**src/rtl/mem_arb_pkg.sv**
```systemverilog
// Shared types and constants for the unified-memory port arbiter.
// Holds the FSM state enum, the transaction-owner enum and the fixed constants.
// No logic lives here; the package is imported by the arbiter and its selector.
package mem_arb_pkg;

  typedef enum logic {
    IDLE = 1'b0,
    BUSY = 1'b1
  } state_t;

  typedef enum logic {
    OWN_IF = 1'b0,
    OWN_D  = 1'b1
  } owner_t;

  // Largest supported memory read latency; sizes the latency counter.
  localparam int MEM_LAT_MAX = 4;

  // Fetches always read a full word.
  localparam logic [3:0] BE_WORD = 4'hF;

endpackage

```
**src/rtl/mem_arb_sel.sv**
```systemverilog
// Winner select between fetch and data requests for the shared memory port.
// Latency: purely combinational, no state.
// Backpressure: none here; the caller only honours the winner in an issue-eligible cycle.
module mem_arb_sel #(
  parameter int MAX_D_STREAK = 4
) (
  input  logic       if_req,
  input  logic       d_req,
  input  logic [3:0] d_streak,
  output logic       win_if,
  output logic       win_d
);

  logic fetch_first;

  // Data normally wins (older instruction); fetch wins alone, or once data
  // has taken MAX_D_STREAK grants in a row while fetch was waiting.
  always_comb begin
    fetch_first = if_req & (~d_req | (d_streak == 4'(MAX_D_STREAK)));
    win_if      = fetch_first;
    win_d       = d_req & ~fetch_first;
  end

endmodule

```
**src/rtl/mem_port_arbiter.sv**
```systemverilog
// Arbitrates fetch and load/store onto one single-port memory, one access in flight.
// Latency: grant and memory strobe same cycle as request; rvalid MEM_LAT cycles after grant.
// Backpressure: requests are held (level) until granted; fetch waiting raises stall_o.
module mem_port_arbiter
  import mem_arb_pkg::*;
#(
  parameter int ADDR_W       = 32,
  parameter int DATA_W       = 32,
  parameter int MEM_LAT      = 1,
  parameter int MAX_D_STREAK = 4
) (
  input  logic              clk,
  input  logic              rst,
  input  logic              if_req,
  input  logic [ADDR_W-1:0] if_addr,
  output logic              if_gnt,
  output logic              if_rvalid,
  output logic [DATA_W-1:0] if_rdata,
  input  logic              d_req,
  input  logic              d_we,
  input  logic [ADDR_W-1:0] d_addr,
  input  logic [DATA_W-1:0] d_wdata,
  input  logic [3:0]        d_be,
  output logic              d_gnt,
  output logic              d_rvalid,
  output logic [DATA_W-1:0] d_rdata,
  output logic              mem_en,
  output logic              mem_we,
  output logic [ADDR_W-1:0] mem_addr,
  output logic [DATA_W-1:0] mem_wdata,
  output logic [3:0]        mem_be,
  input  logic [DATA_W-1:0] mem_rdata,
  output logic              stall_o
);

  localparam int LAT_W = $clog2(MEM_LAT_MAX + 1);

  state_t           state;
  owner_t           owner;
  logic             own_we;    // outstanding data access is a store
  logic [LAT_W-1:0] lat_cnt;
  logic [3:0]       d_streak;

  logic complete;
  logic issue_ok;
  logic win_if;
  logic win_d;

  // Completion cycle doubles as an issue slot, giving back-to-back access.
  // Reset masks the grant so nothing is strobed while rst is held.
  assign complete = (state == BUSY) && (lat_cnt == LAT_W'(MEM_LAT));
  assign issue_ok = ~rst & ((state == IDLE) | complete);

  mem_arb_sel #(
    .MAX_D_STREAK(MAX_D_STREAK)
  ) u_sel (
    .if_req  (if_req),
    .d_req   (d_req),
    .d_streak(d_streak),
    .win_if  (win_if),
    .win_d   (win_d)
  );

  assign if_gnt  = issue_ok & win_if;
  assign d_gnt   = issue_ok & win_d;
  assign stall_o = if_req & ~if_gnt;

  // Memory command is driven straight from whichever requester was granted.
  always_comb begin
    mem_en    = 1'b0;
    mem_we    = 1'b0;
    mem_addr  = '0;
    mem_wdata = '0;
    mem_be    = 4'h0;
    if (if_gnt) begin
      mem_en   = 1'b1;
      mem_addr = if_addr;
      mem_be   = BE_WORD;
    end else if (d_gnt) begin
      mem_en    = 1'b1;
      mem_we    = d_we;
      mem_addr  = d_addr;
      mem_wdata = d_wdata;
      mem_be    = d_be;
    end
  end

  // Response steering in the completion cycle; stores return zero data.
  always_comb begin
    if_rvalid = complete & (owner == OWN_IF);
    d_rvalid  = complete & (owner == OWN_D);
    if_rdata  = if_rvalid ? mem_rdata : '0;
    d_rdata   = (d_rvalid & ~own_we) ? mem_rdata : '0;
  end

  // Transaction FSM: track owner and latency of the single outstanding access.
  always_ff @(posedge clk or posedge rst) begin
    if (rst) begin
      state   <= IDLE;
      owner   <= OWN_IF;
      own_we  <= 1'b0;
      lat_cnt <= '0;
    end else if (if_gnt | d_gnt) begin
      state   <= BUSY;
      owner   <= d_gnt ? OWN_D : OWN_IF;
      own_we  <= d_gnt & d_we;
      lat_cnt <= LAT_W'(1);
    end else if (state == BUSY) begin
      if (complete) begin
        state   <= IDLE;
        own_we  <= 1'b0;
        lat_cnt <= '0;
      end else begin
        lat_cnt <= lat_cnt + LAT_W'(1);
      end
    end
  end

  // Count data grants taken while fetch waits; bounds fetch starvation.
  always_ff @(posedge clk or posedge rst) begin
    if (rst) begin
      d_streak <= 4'd0;
    end else if (~if_req | if_gnt) begin
      d_streak <= 4'd0;
    end else if (d_gnt && (d_streak != 4'(MAX_D_STREAK))) begin
      d_streak <= d_streak + 4'd1;
    end
  end

endmodule

```
**config.mk**
```make
export PLATFORM = asap7
export DESIGN_NAME = mem_port_arbiter
export DESIGN_NICKNAME = d
export VERILOG_FILES = /design/src/rtl/mem_arb_pkg.sv /design/src/rtl/mem_arb_sel.sv /design/src/rtl/mem_port_arbiter.sv
export SDC_FILE = /design/constraint.sdc
export NUM_CORES = 1
export LEC_CHECK = 0
export BUFFER_PORTS_ARGS = -buffer_cell BUFx4_ASAP7_75t_R
export CAP_MARGIN = 20
export CORE_UTILIZATION = 33
export CORNER = TC
export DETAILED_ROUTE_END_ITERATION = 8
export GPL_TIMING_DRIVEN = 0
export PLACE_DENSITY_LB_ADDON = 0.08
export RECOVER_POWER = 25
export REMOVE_ABC_BUFFERS = 1
export SYNTH_ARGS = -nofsm -noshare
export SYNTH_HDL_FRONTEND = slang
export SYNTH_SLANG_ARGS = --single-unit
```
**constraint.sdc**
```tcl
# times in ps, capacitances in fF
create_clock -name clk -period 305 [get_ports clk]
set_input_delay 30.5 -clock clk [delete_from_list [all_inputs] [get_ports clk]]
set_output_delay 30.5 -clock clk [all_outputs]
set_load 2 [all_outputs]
```
# == Yosys cells after proc, flatten, opt, wreduce, memory -nomap -nowiden ==
# Cells that the tools add are included.
# classes
n_addsub,2
mul,0
div,0
order_cmp,0
eq_ne,3
shift,0
mux,23
bitwise,22
reduce_logical,6
# op_table
cell,count
32-bit 2-to-1 mux,6
4-bit 2-to-1 mux,4
1-bit AND,10
1-bit 2-to-1 mux,10
3-bit 2-to-1 mux,3
1-bit inverter,8
2-bit nonzero test,3
4-bit by 1-bit adder with 4-bit output (second input constant),1
4-bit by 3-bit equality test with 1-bit output (second input constant),1
4-bit by 3-bit != test with 1-bit output (second input constant),1
1-bit OR,4
3-bit by 1-bit adder with 3-bit output (second input constant),1
3-bit by 1-bit equality test with 1-bit output (second input constant),1
1-bit logical AND,2
2-bit AND reduction,1
# word_totals
register_bits,10
latchBits,0
ramBits,0
mem_bits_ro,0
inputBits,137
output_inout_bits,139
word_cells,61
mem_count,0

# == Logic depth before layout (Yosys ltp) ==
# Gate-level depths: netlist of the first run.
# depth
depth_word,9
depth_mapped,7
depth_no_buf,5

# == Hierarchy ==
# Synthesis of the first run repeated with hierarchy kept, for this count alone.
# unflattened
cells_unflattened,228
hier_area_um2,27.046
# modules_own_cells
mod,n_inst,cells_each,area_each_um2,seq_area_each_um2
mem_port_arbiter,1,223,26.638,3.791
mem_arb_sel,1,5,0.408,0.000

# == Least setup slack after synthesis of the first run ==
# OpenSTA, ideal clock, no wires.
# synth_path
kind,register -> output
startpoint,reg lat_cnt[0]
endpoint,out mem_we
arrival_ps,245.7
t_required_ps,274.5
path_slack_ps,28.8
stages_incl_launch_ff,7
path_buffers,2
path_cell_list,DFFASRHQNx1 NOR2x2 AO21x1 OA211x2 BUFx6f BUFx6f AND2x2
# synth_between
elab_chain_len,7
word_cells_on_any_way,8
classes_between,eq/ne (1); mux (2); bitwise (4); reduce/logical (1)
# synth_lines
element,line,rtl
"start, declared",mem_port_arbiter.sv:41,logic [LAT_W-1:0] lat_cnt;
"start signal, assigned",mem_port_arbiter.sv:114,lat_cnt <= lat_cnt + LAT_W'(1);
3-bit by 1-bit equality test with 1-bit output (*),mem_port_arbiter.sv:51,assign complete = (state == BUSY) && (lat_cnt == LAT_W'(MEM_LAT));
1-bit logical AND (*),mem_port_arbiter.sv:51,
1-bit OR (*),mem_port_arbiter.sv:52,assign issue_ok = ~rst & ((state == IDLE) | complete);
1-bit AND (*),mem_port_arbiter.sv:52,
1-bit AND,mem_port_arbiter.sv:65,assign d_gnt = issue_ok & win_d;
1-bit 2-to-1 mux,mem_port_arbiter.sv:79,end else if (d_gnt) begin
1-bit 2-to-1 mux (*),mem_port_arbiter.sv:75,if (if_gnt) begin
"end, declared",mem_port_arbiter.sv:28,"output logic mem_we,"
# Mark *: on every way between the ends. The rest lies on a longest branch, timed or not.

# == Final worst setup path of the first run ==
# layout_path
startpoint,reg state
endpoint,out mem_addr[17]
# layout_between
elab_chain_len,6
word_cells_on_any_way,8
classes_between,mux (2); bitwise (5); reduce/logical (1)
# layout_lines
element,line,rtl
"start, declared",mem_port_arbiter.sv:38,state_t state;
"start signal, assigned",mem_port_arbiter.sv:99,state <= IDLE;
"start signal, assigned",mem_port_arbiter.sv:104,state <= BUSY;
"start signal, assigned",mem_port_arbiter.sv:110,state <= IDLE;
1-bit logical AND / 1-bit inverter (equally long branches),"mem_port_arbiter.sv:51, mem_port_arbiter.sv:52",
1-bit OR (*),mem_port_arbiter.sv:52,
1-bit AND (*),mem_port_arbiter.sv:52,
1-bit AND,mem_port_arbiter.sv:65,
32-bit 2-to-1 mux,mem_port_arbiter.sv:79,
32-bit 2-to-1 mux (*),mem_port_arbiter.sv:75,
"end, declared",mem_port_arbiter.sv:29,"output logic [ADDR_W-1:0] mem_addr,"
# Marked as above.

==> key figures, run 1 <==
Routing
  – Final routed DRC violation total: 0
  – DRT Pass-1 Iters: 4
  – WL final: 1497 um
  – Vias: 3941
  – Antenna Nets Post-Route: 0
  – Drt via density: about 6.9
  – Routed wire per std cell: ~2.6 um
  – Initial DRC count: approximately 110

Floorplanning
  – Width of the die: 10.63 um
  – Initial Utilization: between 30 and 40%
  – Die area: ~110 um2
  – # rows: 31
  – Die height: ~11 um
  – I/O Pins: about 280
  – Core area: slightly above 70 um2

Logic synthesis
  – Synth area leader: AND3x1
  – Most instantiated cells after synthesis: 68 x AND3x1, 41 x AND2x2, 33 x AO32x1
  – Top post-synthesis cells by area: AND3x1 24%, AO32x1 16%, DFFASRHQNx1 15%
  – Yosys reg bits: 10
  – Yosys warning count: 1
  – Most frequent cell after synthesis: AND3x1
  – Post-Syn Area per Cell: about 0.11 um2
  – Sequential share of the synthesized area: between 10% and 20%
  – Yosys cell types: 27
  – Yosys top cell area share: roughly 24%
  – Primary FF master, synth: DFFASRHQNx1
  – Synthesized area: 24.60 um2
  – Post-synthesis async set-or-reset flop share: 100.0%
  – Post-synthesis cell count: 228

Power
  – PwrDens: between 10000 and 15000 nW/um2
  – Lkg Pwr: 71.61 nW
  – Peak VDD IR: 0.003769 V
  – Total power draw: about 0.00066 W

STA
  – Shortest period the worst path allows: about 330 ps
  – Final Hold Fails: 0
  – Actual slew at the worst max-slew pin: 148.7 ps
  – Setup Viol. Count Final: around 130
  – Setup_tns: -1422 ps
  – Fmax: between 3000 and 4000 MHz
  – Slew margin rel.: between 50% and 60%
  – Final worst slack: -22.12 ps
  – Fin. max-slew vios: 0
  – Layout Skew: about 3.3 ps
  – Tcrit/Tclk final: 107.3%
  – RSZ-0062 raised after global routing: yes

Global routing
  – Overflow after GRT: 0
  – Vias in the first global route: about 3.7k
  – Global Route M3 Usage: about 29%
  – Pin count of the biggest net entering global routing: 69
  – Overall routing resource usage: about 16%
  – First-pass GRT wire length: 2159 um
  – Global routing usage on M2: about 28%
  – GR Util M4: between 10 and 15%
  – Global routing's busiest layer: M3

Place
  – GPL Wtd Cong: slightly above 0.6
  – # port buffers: about 280
  – Final HPWL DP: around 1200 um

Cells and area
  – NumNets Final: about 650
  – Flip-flop and latch area: 3.791 um2
  – Share of layout cells above drive strength 1: a little under three quarters
  – Fillers: ~400
  – Antenna fix cells: 0
  – Layout area overhead: 131.5%
  – Footprint of the multi-input gates: around 19 um2
  – Final core utilization: between 70% and 80%

Clocking
  – Worst skew pair latency: between 40 and 50 ps
  – Root buffer selected by CTS: BUFx2
  – CTS H-tree depth: 1
  – Max clock buf depth: 2
  – Clk sinks: 10
  – Hold_buf cts: 0
  – Cts bufs inserted: 3
  – CTS tree: built
  – Clock transition at path regs: between 20 and 25 ps

Critical path
  – Worst Path Max Fanout: 19
  – Critical path launch point type: flip-flop
  – Req. time, crit path: ~270 ps
  – Crit end category: primary output
  – Crit path kind: flip-flop to primary output
  – Worst EP arrival: about 300 ps

Outcome
  – Status: complete, but fails checks
  – Failing checks: negative setup slack

Min path
  – Tightest Hold Check Type: primary input to flip-flop

Run
  – Max capacitance violation total: 0
==> through the flow <==
stage | setup slack [ps] | hold slack [ps] | std cells | cell area [um2]
after CTS | -21.68 | 23.63 | 573 | 56.64
after global routing | -31.13 | 24.75 | 575 | 56.95
after global placement | -98.56 | 64.16 | 544 | 52.01
after floorplan | -37.20 | 33.64 | 207 | 22.13
after detailed placement | -105.8 | 65.02 | 544 | 52.01
final | -22.12 | 24.51 | 575 | 56.95
==> routing by layer <==
| metal | wire length [um] | up-vias | part of all wire (%) |
|---|---|---|---|
| M1 | - | 1435 | - |
| M4 | 311 | 122 | 21 |
| M7 | 0 | - | 0 |
| M6 | 0 | 0 | 0 |
| M3 | 622 | 450 | 42 |
| M2 | 423 | 1934 | 28 |
| M5 | 139 | 0 | 9.3 |
==> cell families (layout without fill, tap and decap cells) <==
logic type / Yosys count / after routing / synth area share, %
buffers and inverters: 40 / 305 / 13.46
other: 1 / 10 / 0.1778
DFF: 10 / 10 / 15.41
and+or+nand+nor: 123 / 125 / 44.40
AOI/OAI and AO/OA: 53 / 62 / 25.90
xor gates and xnor gates: 1 / 1 / 0.6520
==> worst max-delay path: stages, from the launching register on <==
cell and delay, ps:
DFFASRHQNx1 73, NOR2x2 25, AO21x2 34, AND4x2 39, BUFx6f 24, AO32x1 33
BUFx4f 21
==> cell usage in the layout, fill, tap and decap left out, types with 3 or more instances in the layout <==
cell type,synthesis,final
BUFx4,0,204
AND3x1,68,67
BUFx4f,0,63
AND2x2,41,39
AO32x1,33,33
BUFx6f,6,14
OA211x2,2,10
DFFASRHQNx1,10,10
TIEHIx1,1,10
BUFx3,3,10
INVx1,9,9
NAND2x1,5,5
OA21x2,4,4
NOR2x2,1,3
AO21x1,4,3
AO21x2,1,3
BUFx2,20,3
==> area by class of cell <==
| class | count | share of cell area [%] |
|---|---|---|
| Clock buffer | 4 | 0.6912 |
| Sequential cell | 10 | 6.656 |
| Inverter | 10 | 0.7937 |
| Tap cell | 62 | 3.175 |
| Multi-Input combinational cell | 188 | 33.33 |
| Tie cell | 10 | 0.7680 |
| Timing Repair Buffer | 291 | 54.58 |
==> power by group <==
group	internal [W]	switching [W]	leakage, nW	total [W]
Clock	0.0000209	0.0000138	0.443	0.0000348
Combinational	0.000304	0.000249	69.6	0.000553
Sequential	0.0000508	0.0000230	1.62	0.0000738
==> registers in the layout, indices dropped and copies added (netlist names) <==
register / flops
d_streak: 4
own_we: 1
lat_cnt: 3
owner: 1
state: 1
==> worst paths after layout <==
check	slack, ps	cells after the start	endpoint	from
setup / recovery	-22	6	mem_addr[17]	state$_DFF_PP0_
hold / removal	25	3	owner$_DFFE_PP0P_	rst
setup reg to reg	27	6	own_we$_DFFE_PP0P_	d_streak[0]$_DFFE_PP0P_
hold reg to reg	80	1	owner$_DFFE_PP0P_	owner$_DFFE_PP0P_
max in group asynchronous	238	2	d_streak[0]$_DFFE_PP0P_	rst
min in group asynchronous	36	2	lat_cnt[2]$_DFFE_PP0P_	rst
==> what timing repair did <==
| item | 4_1_cts | 5_1_grt |
|---|---|---|
| setup endpoints to repair | 141 | 139 |
| setup buffers | 14 | 2 |
| gates cloned | 11 | 0 |
| pin swaps | 19 | 16 |
| resized for setup | 87 | 3 |
No activity file was read; power rests on OpenSTA's default activity.
==> inputs of run 2 (changes only) <==
- CORE_ASPECT_RATIO: unset -> 0.8
==> run 2 against run 1 <==
Net effect:
- the flow still finishes with violations (negative setup slack)
- sequential share of layout area decreased by 0.47 points
- clock power decreased by 33%
- wire length increased by 11%
- sequential power increased by 9.8%
- final cell count increased by 4.5%
- largest power group unchanged
==> key figures, run 2 (synthesized netlist as in run 1, its figures left out) <==
Cells and area
  – Leading cell type in the layout, fill and taps excluded: BUFx4
  – Max reg flops: 4
  – Layout Cells excl Fill: 601
  – Flip-flop and latch area: about 3.8 um2
  – Fillers: approximately 350
  – Most frequent cells in the layout: 169 x BUFx4, 94 x BUFx4f, 67 x AND3x1
  – Antenna fix cells: 0
  – Share of layout cells above drive strength 1: between 70% and 80%
  – Footprint of the multi-input gates: around 21 um2
  – Biggest register: d_streak
  – NumNets Final: 684
  – Largest regs: d_streak: 4 flops, lat_cnt: 3 flops
  – Layout area overhead: 149.0%

Critical path
  – Crit path kind: flip-flop to primary output
  – Worst Path Max Fanout: 7
  – Worst EP arrival: about 300 ps
  – Critical path launch point type: flip-flop
  – Crit end category: primary output
  – Req. time, crit path: between 200 and 300 ps

STA
  – Tcrit/Tclk final: 108.1%
  – Final worst slack: -24.64 ps
  – Final Hold Fails: 0
  – Setup Viol. Count Final: approximately 130
  – RSZ-0062 raised after global routing: yes
  – Actual slew at the worst max-slew pin: between 150 and 200 ps
  – Slew margin rel.: 50.36%
  – Shortest period the worst path allows: around 330 ps
  – Fin. max-slew vios: 0
  – Fmax: ~3000 MHz
  – Layout Skew: between 2 and 3 ps

Run
  – Max capacitance violation total: 0

Floorplanning
  – I/O Pins: 276
  – Core area: slightly above 70 um2
  – # rows: 28
  – Initial Utilization: between 30% and 40%
  – Die area: between 100 and 150 um2
  – Die height: between 9 and 10 um
  – Width of the die: between 10 and 15 um

Global routing
  – Overall routing resource usage: between 15 and 20%
  – Overflow after GRT: 0
  – First-pass GRT wire length: 2293 um
  – Vias in the first global route: between 3k and 4k
  – Pin count of the biggest net entering global routing: approximately 70

Routing
  – Initial DRC count: 112
  – Routed wire per std cell: 2.775 um
  – Antenna Nets Post-Route: 0
  – Vias: around 4.3k
  – Final routed DRC violation total: 0
  – DRT Pass-1 Iters: 4
  – WL final: roughly 1700 um
  – Drt via density: roughly 7.2

Power
  – Peak VDD IR: approximately 0.0054 V
  – Total power draw: ~0.0008 W
  – Lkg Pwr: roughly 78 nW
  – PwrDens: around 13000 nW/um2

Outcome
  – Status: complete, but fails checks
  – Failing checks: negative setup slack

Place
  – GPL Wtd Cong: around 0.62
  – Final HPWL DP: ~1100 um
  – # port buffers: 275
  – Placed cells: 538

Clocking
  – Clk sinks: 10
  – Clock transition at path regs: roughly 20 ps
  – Cts bufs inserted: 3
  – CTS tree: built
  – Max clock buf depth: 2
  – Root buffer selected by CTS: BUFx2
  – Worst skew pair latency: roughly 40 ps
  – Hold_buf cts: 0
  – CTS H-tree depth: 1

Min path
  – Tightest Hold Check Type: primary input to asynchronous set/reset pin
## run 2: cell types whose count changed in the layout (fill, tap and decap cells not counted), moves of 2 or more
cell	previous run	this run
BUFx3	10	26
BUFx4	204	169
INVx1	9	7
AND3x4	0	4
BUFx4f	63	94
OA211x2	10	12
NOR2x2	3	5
BUFx6f	14	23
## run 2: cell type report
| type | count | area share [%] |
|---|---|---|
| Sequential cell | 10 | 6.189 |
| Multi-Input combinational cell | 200 | 34.02 |
| Timing Repair Buffer | 312 | 55.25 |
| Clock buffer | 3 | 0.3571 |
| Tie cell | 10 | 0.7141 |
| Inverter | 10 | 0.8093 |
| Tap cell | 56 | 2.666 |
## run 2: routing by layer
layer	track usage [%]	wire, um
M5	8.460	150
M6	0.5190	4
M7	0	0
M4	14.31	355
M3	29.65	732
M2	27.88	425
## run 2: report_power, final
group | switching (W) | internal (W)
clock network | 0.0000133 | 0.0000101
logic | 0.000304 | 0.000389
registers | 0.0000301 | 0.0000508
## run 2: through the flow
step           hold WS [ps]  setup TNS, ps  cell area (um2)  utilization (%)  worst slack [ps]
2_1_floorplan         33.64          -1750            22.13                -            -37.20
3_3_place_gp          64.07          -7820            51.83            71.33            -98.51
3_5_place_dp          64.46          -7921            51.83            71.33            -98.56
4_1_cts               25.91          -1217            58.55            80.58            -16.60
5_1_grt               22.04          -2217            61.25            84.29            -32.75
6_report              21.53          -1440            61.25            84.29            -24.64
## run 2: what timing repair did
item	4_1_cts	5_1_grt
endpoints found under the hold margin	0	0
pin swaps	71	46
resized for setup	117	26
setup buffers	24	12
gates cloned	18	6
endpoints found under the setup margin	141	138
## run 2: worst max-delay path, cell delays in order (launching register included)
cell and delay, ps:
DFFASRHQNx1 72, NOR2x2 21, BUFx6f 22, BUFx6f 17, NAND2x2 26, AO221x2 45, INVx3 13, OA21x2 21
BUFx6f 18
## run 2: worst paths after layout
check / to / depth (start not counted) / startpoint / slack [ps]
max in group asynchronous: lat_cnt[0]$_DFFE_PP0P_ / 2 / rst / 259
min in group clk: owner$_DFFE_PP0P_ / 3 / rst / 27
min: d_streak[3]$_DFFE_PP0P_ / 2 / rst / 22
max: mem_be[2] / 8 / state$_DFF_PP0_ / -25
max reg2reg: lat_cnt[1]$_DFFE_PP0P_ / 7 / state$_DFF_PP0_ / 26
min reg2reg: lat_cnt[1]$_DFFE_PP0P_ / 3 / lat_cnt[1]$_DFFE_PP0P_ / 90
==> inputs of run 3 (changes only) <==
- REMOVE_ABC_BUFFERS: 1 -> unset
==> run 3 against run 2 <==
Net effect:
- the flow still finishes with violations (negative setup slack)
- critical path type unchanged
- register-to-register slack lost 3 ps
- power rose by 1.3%
- worst setup slack worse by 16 ps
==> key figures, run 3 (synthesized netlist as in run 1, its figures left out) <==
Outcome
  – Status: complete, but fails checks
  – Failing checks: negative setup slack

Global routing
  – First-pass GRT wire length: 2037 um
  – Pin count of the biggest net entering global routing: 14
  – Overflow after GRT: 0
  – Vias in the first global route: roughly 3.6k
  – Overall routing resource usage: between 10% and 20%

STA
  – Actual slew at the worst max-slew pin: 106.5 ps
  – Shortest period the worst path allows: about 350 ps
  – RSZ-0062 raised after global routing: yes
  – Fmax: between 2000 and 3000 MHz
  – Tcrit/Tclk final: 113.2%
  – Final Hold Fails: 0
  – Min Hold Slack: about 25 ps
  – Fin. max-slew vios: 0
  – Final worst slack: -40.19 ps
  – Slew margin rel.: about two thirds
  – Setup Viol. Count Final: 134
  – Layout Skew: between 2 and 3 ps

Clocking
  – Clock transition at path regs: 19 ps
  – Hold_buf cts: 0
  – CTS H-tree depth: 1
  – CTS tree: built
  – Root buffer selected by CTS: BUFx2
  – Cts bufs inserted: 3
  – Max clock buf depth: 2
  – Worst skew pair latency: a little over 40 ps
  – Clk sinks: 10

Power
  – Peak VDD IR: ~0.0047 V
  – Lkg Pwr: between 80 and 90 nW
  – PwrDens: about 13000 nW/um2

Cells and area
  – Biggest register: d_streak
  – Max reg flops: 4
  – Leading cell type in the layout, fill and taps excluded: BUFx4
  – Largest regs: d_streak: 4 flops, lat_cnt: 3 flops
  – Cell area after layout: ~64 um2
  – Antenna fix cells: 0
  – Most frequent cells in the layout: 185 x BUFx4, 67 x AND3x1, 60 x BUFx4f
  – NumNets Final: roughly 700
  – Layout area overhead: 160.4%
  – Share of layout cells above drive strength 1: between 70% and 80%

Routing
  – Routed wire per std cell: about 2.6 um
  – WL final: 1602 um
  – Drt via density: around 7
  – Final routed DRC violation total: 0
  – DRT Pass-1 Iters: 4
  – M3 wire len: ~740 um
  – DRT M2 WL: 444 um
  – Antenna Nets Post-Route: 0
  – Vias: about 4.2k
  – Routed length on M4: approximately 260 um
  – Initial DRC count: slightly above 90

Critical path
  – CP max stage cell: DFFASRHQNx1
  – Crit end category: primary output
  – Crit path kind: flip-flop to primary output
  – Top delay family on crit path: compound AO/OA/AOI/OAI gates
  – Crit-path cells: BUFx6f -> NOR2x2 -> AO21x1 -> OA211x2 -> BUFx3 -> AO32x1 -> BUFx4
  – Worst Path Max Fanout: 10
  – Worst EP arrival: about 310 ps
  – CP peak stage delay: roughly 60 ps
  – Worst Path Buf+Inv: 3
  – Critical path launch point type: flip-flop
  – Req. time, crit path: 275 ps

Place
  – Final HPWL DP: between 1000 and 1500 um
  – Post-Place Cell Area: between 50 and 60 um2
  – # port buffers: roughly 280
  – Worst slack at placement: -10.05 ps
  – GPL Wtd Cong: between 0.5 and 0.6

Run
  – Max capacitance violation total: 0

Min path
  – Tightest Hold Check Type: primary input to asynchronous set/reset pin

Floorplanning
  – Core area: slightly above 70 um2
  – # rows: 28
  – Width of the die: between 10 and 15 um
  – Initial Utilization: between 30% and 40%
  – I/O Pins: 276
  – Die height: between 9 and 10 um
  – Die area: 113.3 um2
[run 3: path summary, 6_finish.rpt]
kind	slack (ps)	cells past startpoint	from	to
max in group asynchronous	255	2	rst	d_streak[2]$_DFFE_PP0P_
hold reg to reg	84	1	owner$_DFFE_PP0P_	owner$_DFFE_PP0P_
hold / removal	25	2	rst	lat_cnt[0]$_DFFE_PP0P_
min in group clk	25	3	rst	owner$_DFFE_PP0P_
setup / recovery	-40	7	state$_DFF_PP0_	mem_addr[26]
setup reg to reg	22	9	state$_DFF_PP0_	lat_cnt[1]$_DFFE_PP0P_
[run 3: metal layers]
layer  GRT usage [%]  vias up  share of wire, %
M3             26.89      486                46
M2             26.68     2038                28
M4             8.499      195                16
M1                 -     1485                 -
M5             7.589        0               9.8
M6                 0        0                 0
M7                 0        -                 0
[run 3: stage by stage]
stage | util, % | std cells | total power, W | setup TNS, ps
finish | 88.14 | 607 | 0.0008077 | -3105
global route | 88.14 | 607 | 0.0008279 | -4068
CTS | 79.76 | 588 | 0.0006759 | -1576
detailed placement | 75.26 | 568 | 0.0005816 | -231.1
global placement | 75.26 | 568 | 0.0005768 | -154.3
floorplan | - | 237 | 0.0003555 | 0
[run 3: report_power, final]
part	switching [W]	total [W]	internal (W)	leakage [nW]
combinational	0.000298	0.000717	0.000419	86.3
sequential	0.0000166	0.0000674	0.0000508	1.62
clock	0.0000131	0.0000233	0.0000101	0.205
[run 3: cell type report]
| class | instances | area, um2 |
|---|---|---|
| tap | 56 | 1.633 |
| inverter | 10 | 0.4957 |
| fill | 292 | 8.617 |
| timing repair buffer | 309 | 34.00 |
| multi-input combinational | 179 | 19.84 |
| tie | 10 | 0.4374 |
| buffer | 30 | 3.630 |
| clock buffer | 3 | 0.2187 |
| sequential | 10 | 3.791 |
[run 3: timing repair]
item,in CTS,in global routing
pin swaps,8,51
setup buffers,15,10
gates resized for setup,57,150
setup endpoints to repair,131,130
cloned,2,9
[run 3: worst reg2reg max path: cells and delay by family (launching register included)]
kind / cells / stage delay, ps
and+or+nand+nor: 3 / 63
DFF: 1 / 60
buffers and inverters: 5 / 108
AOI/OAI and AO/OA: 1 / 37
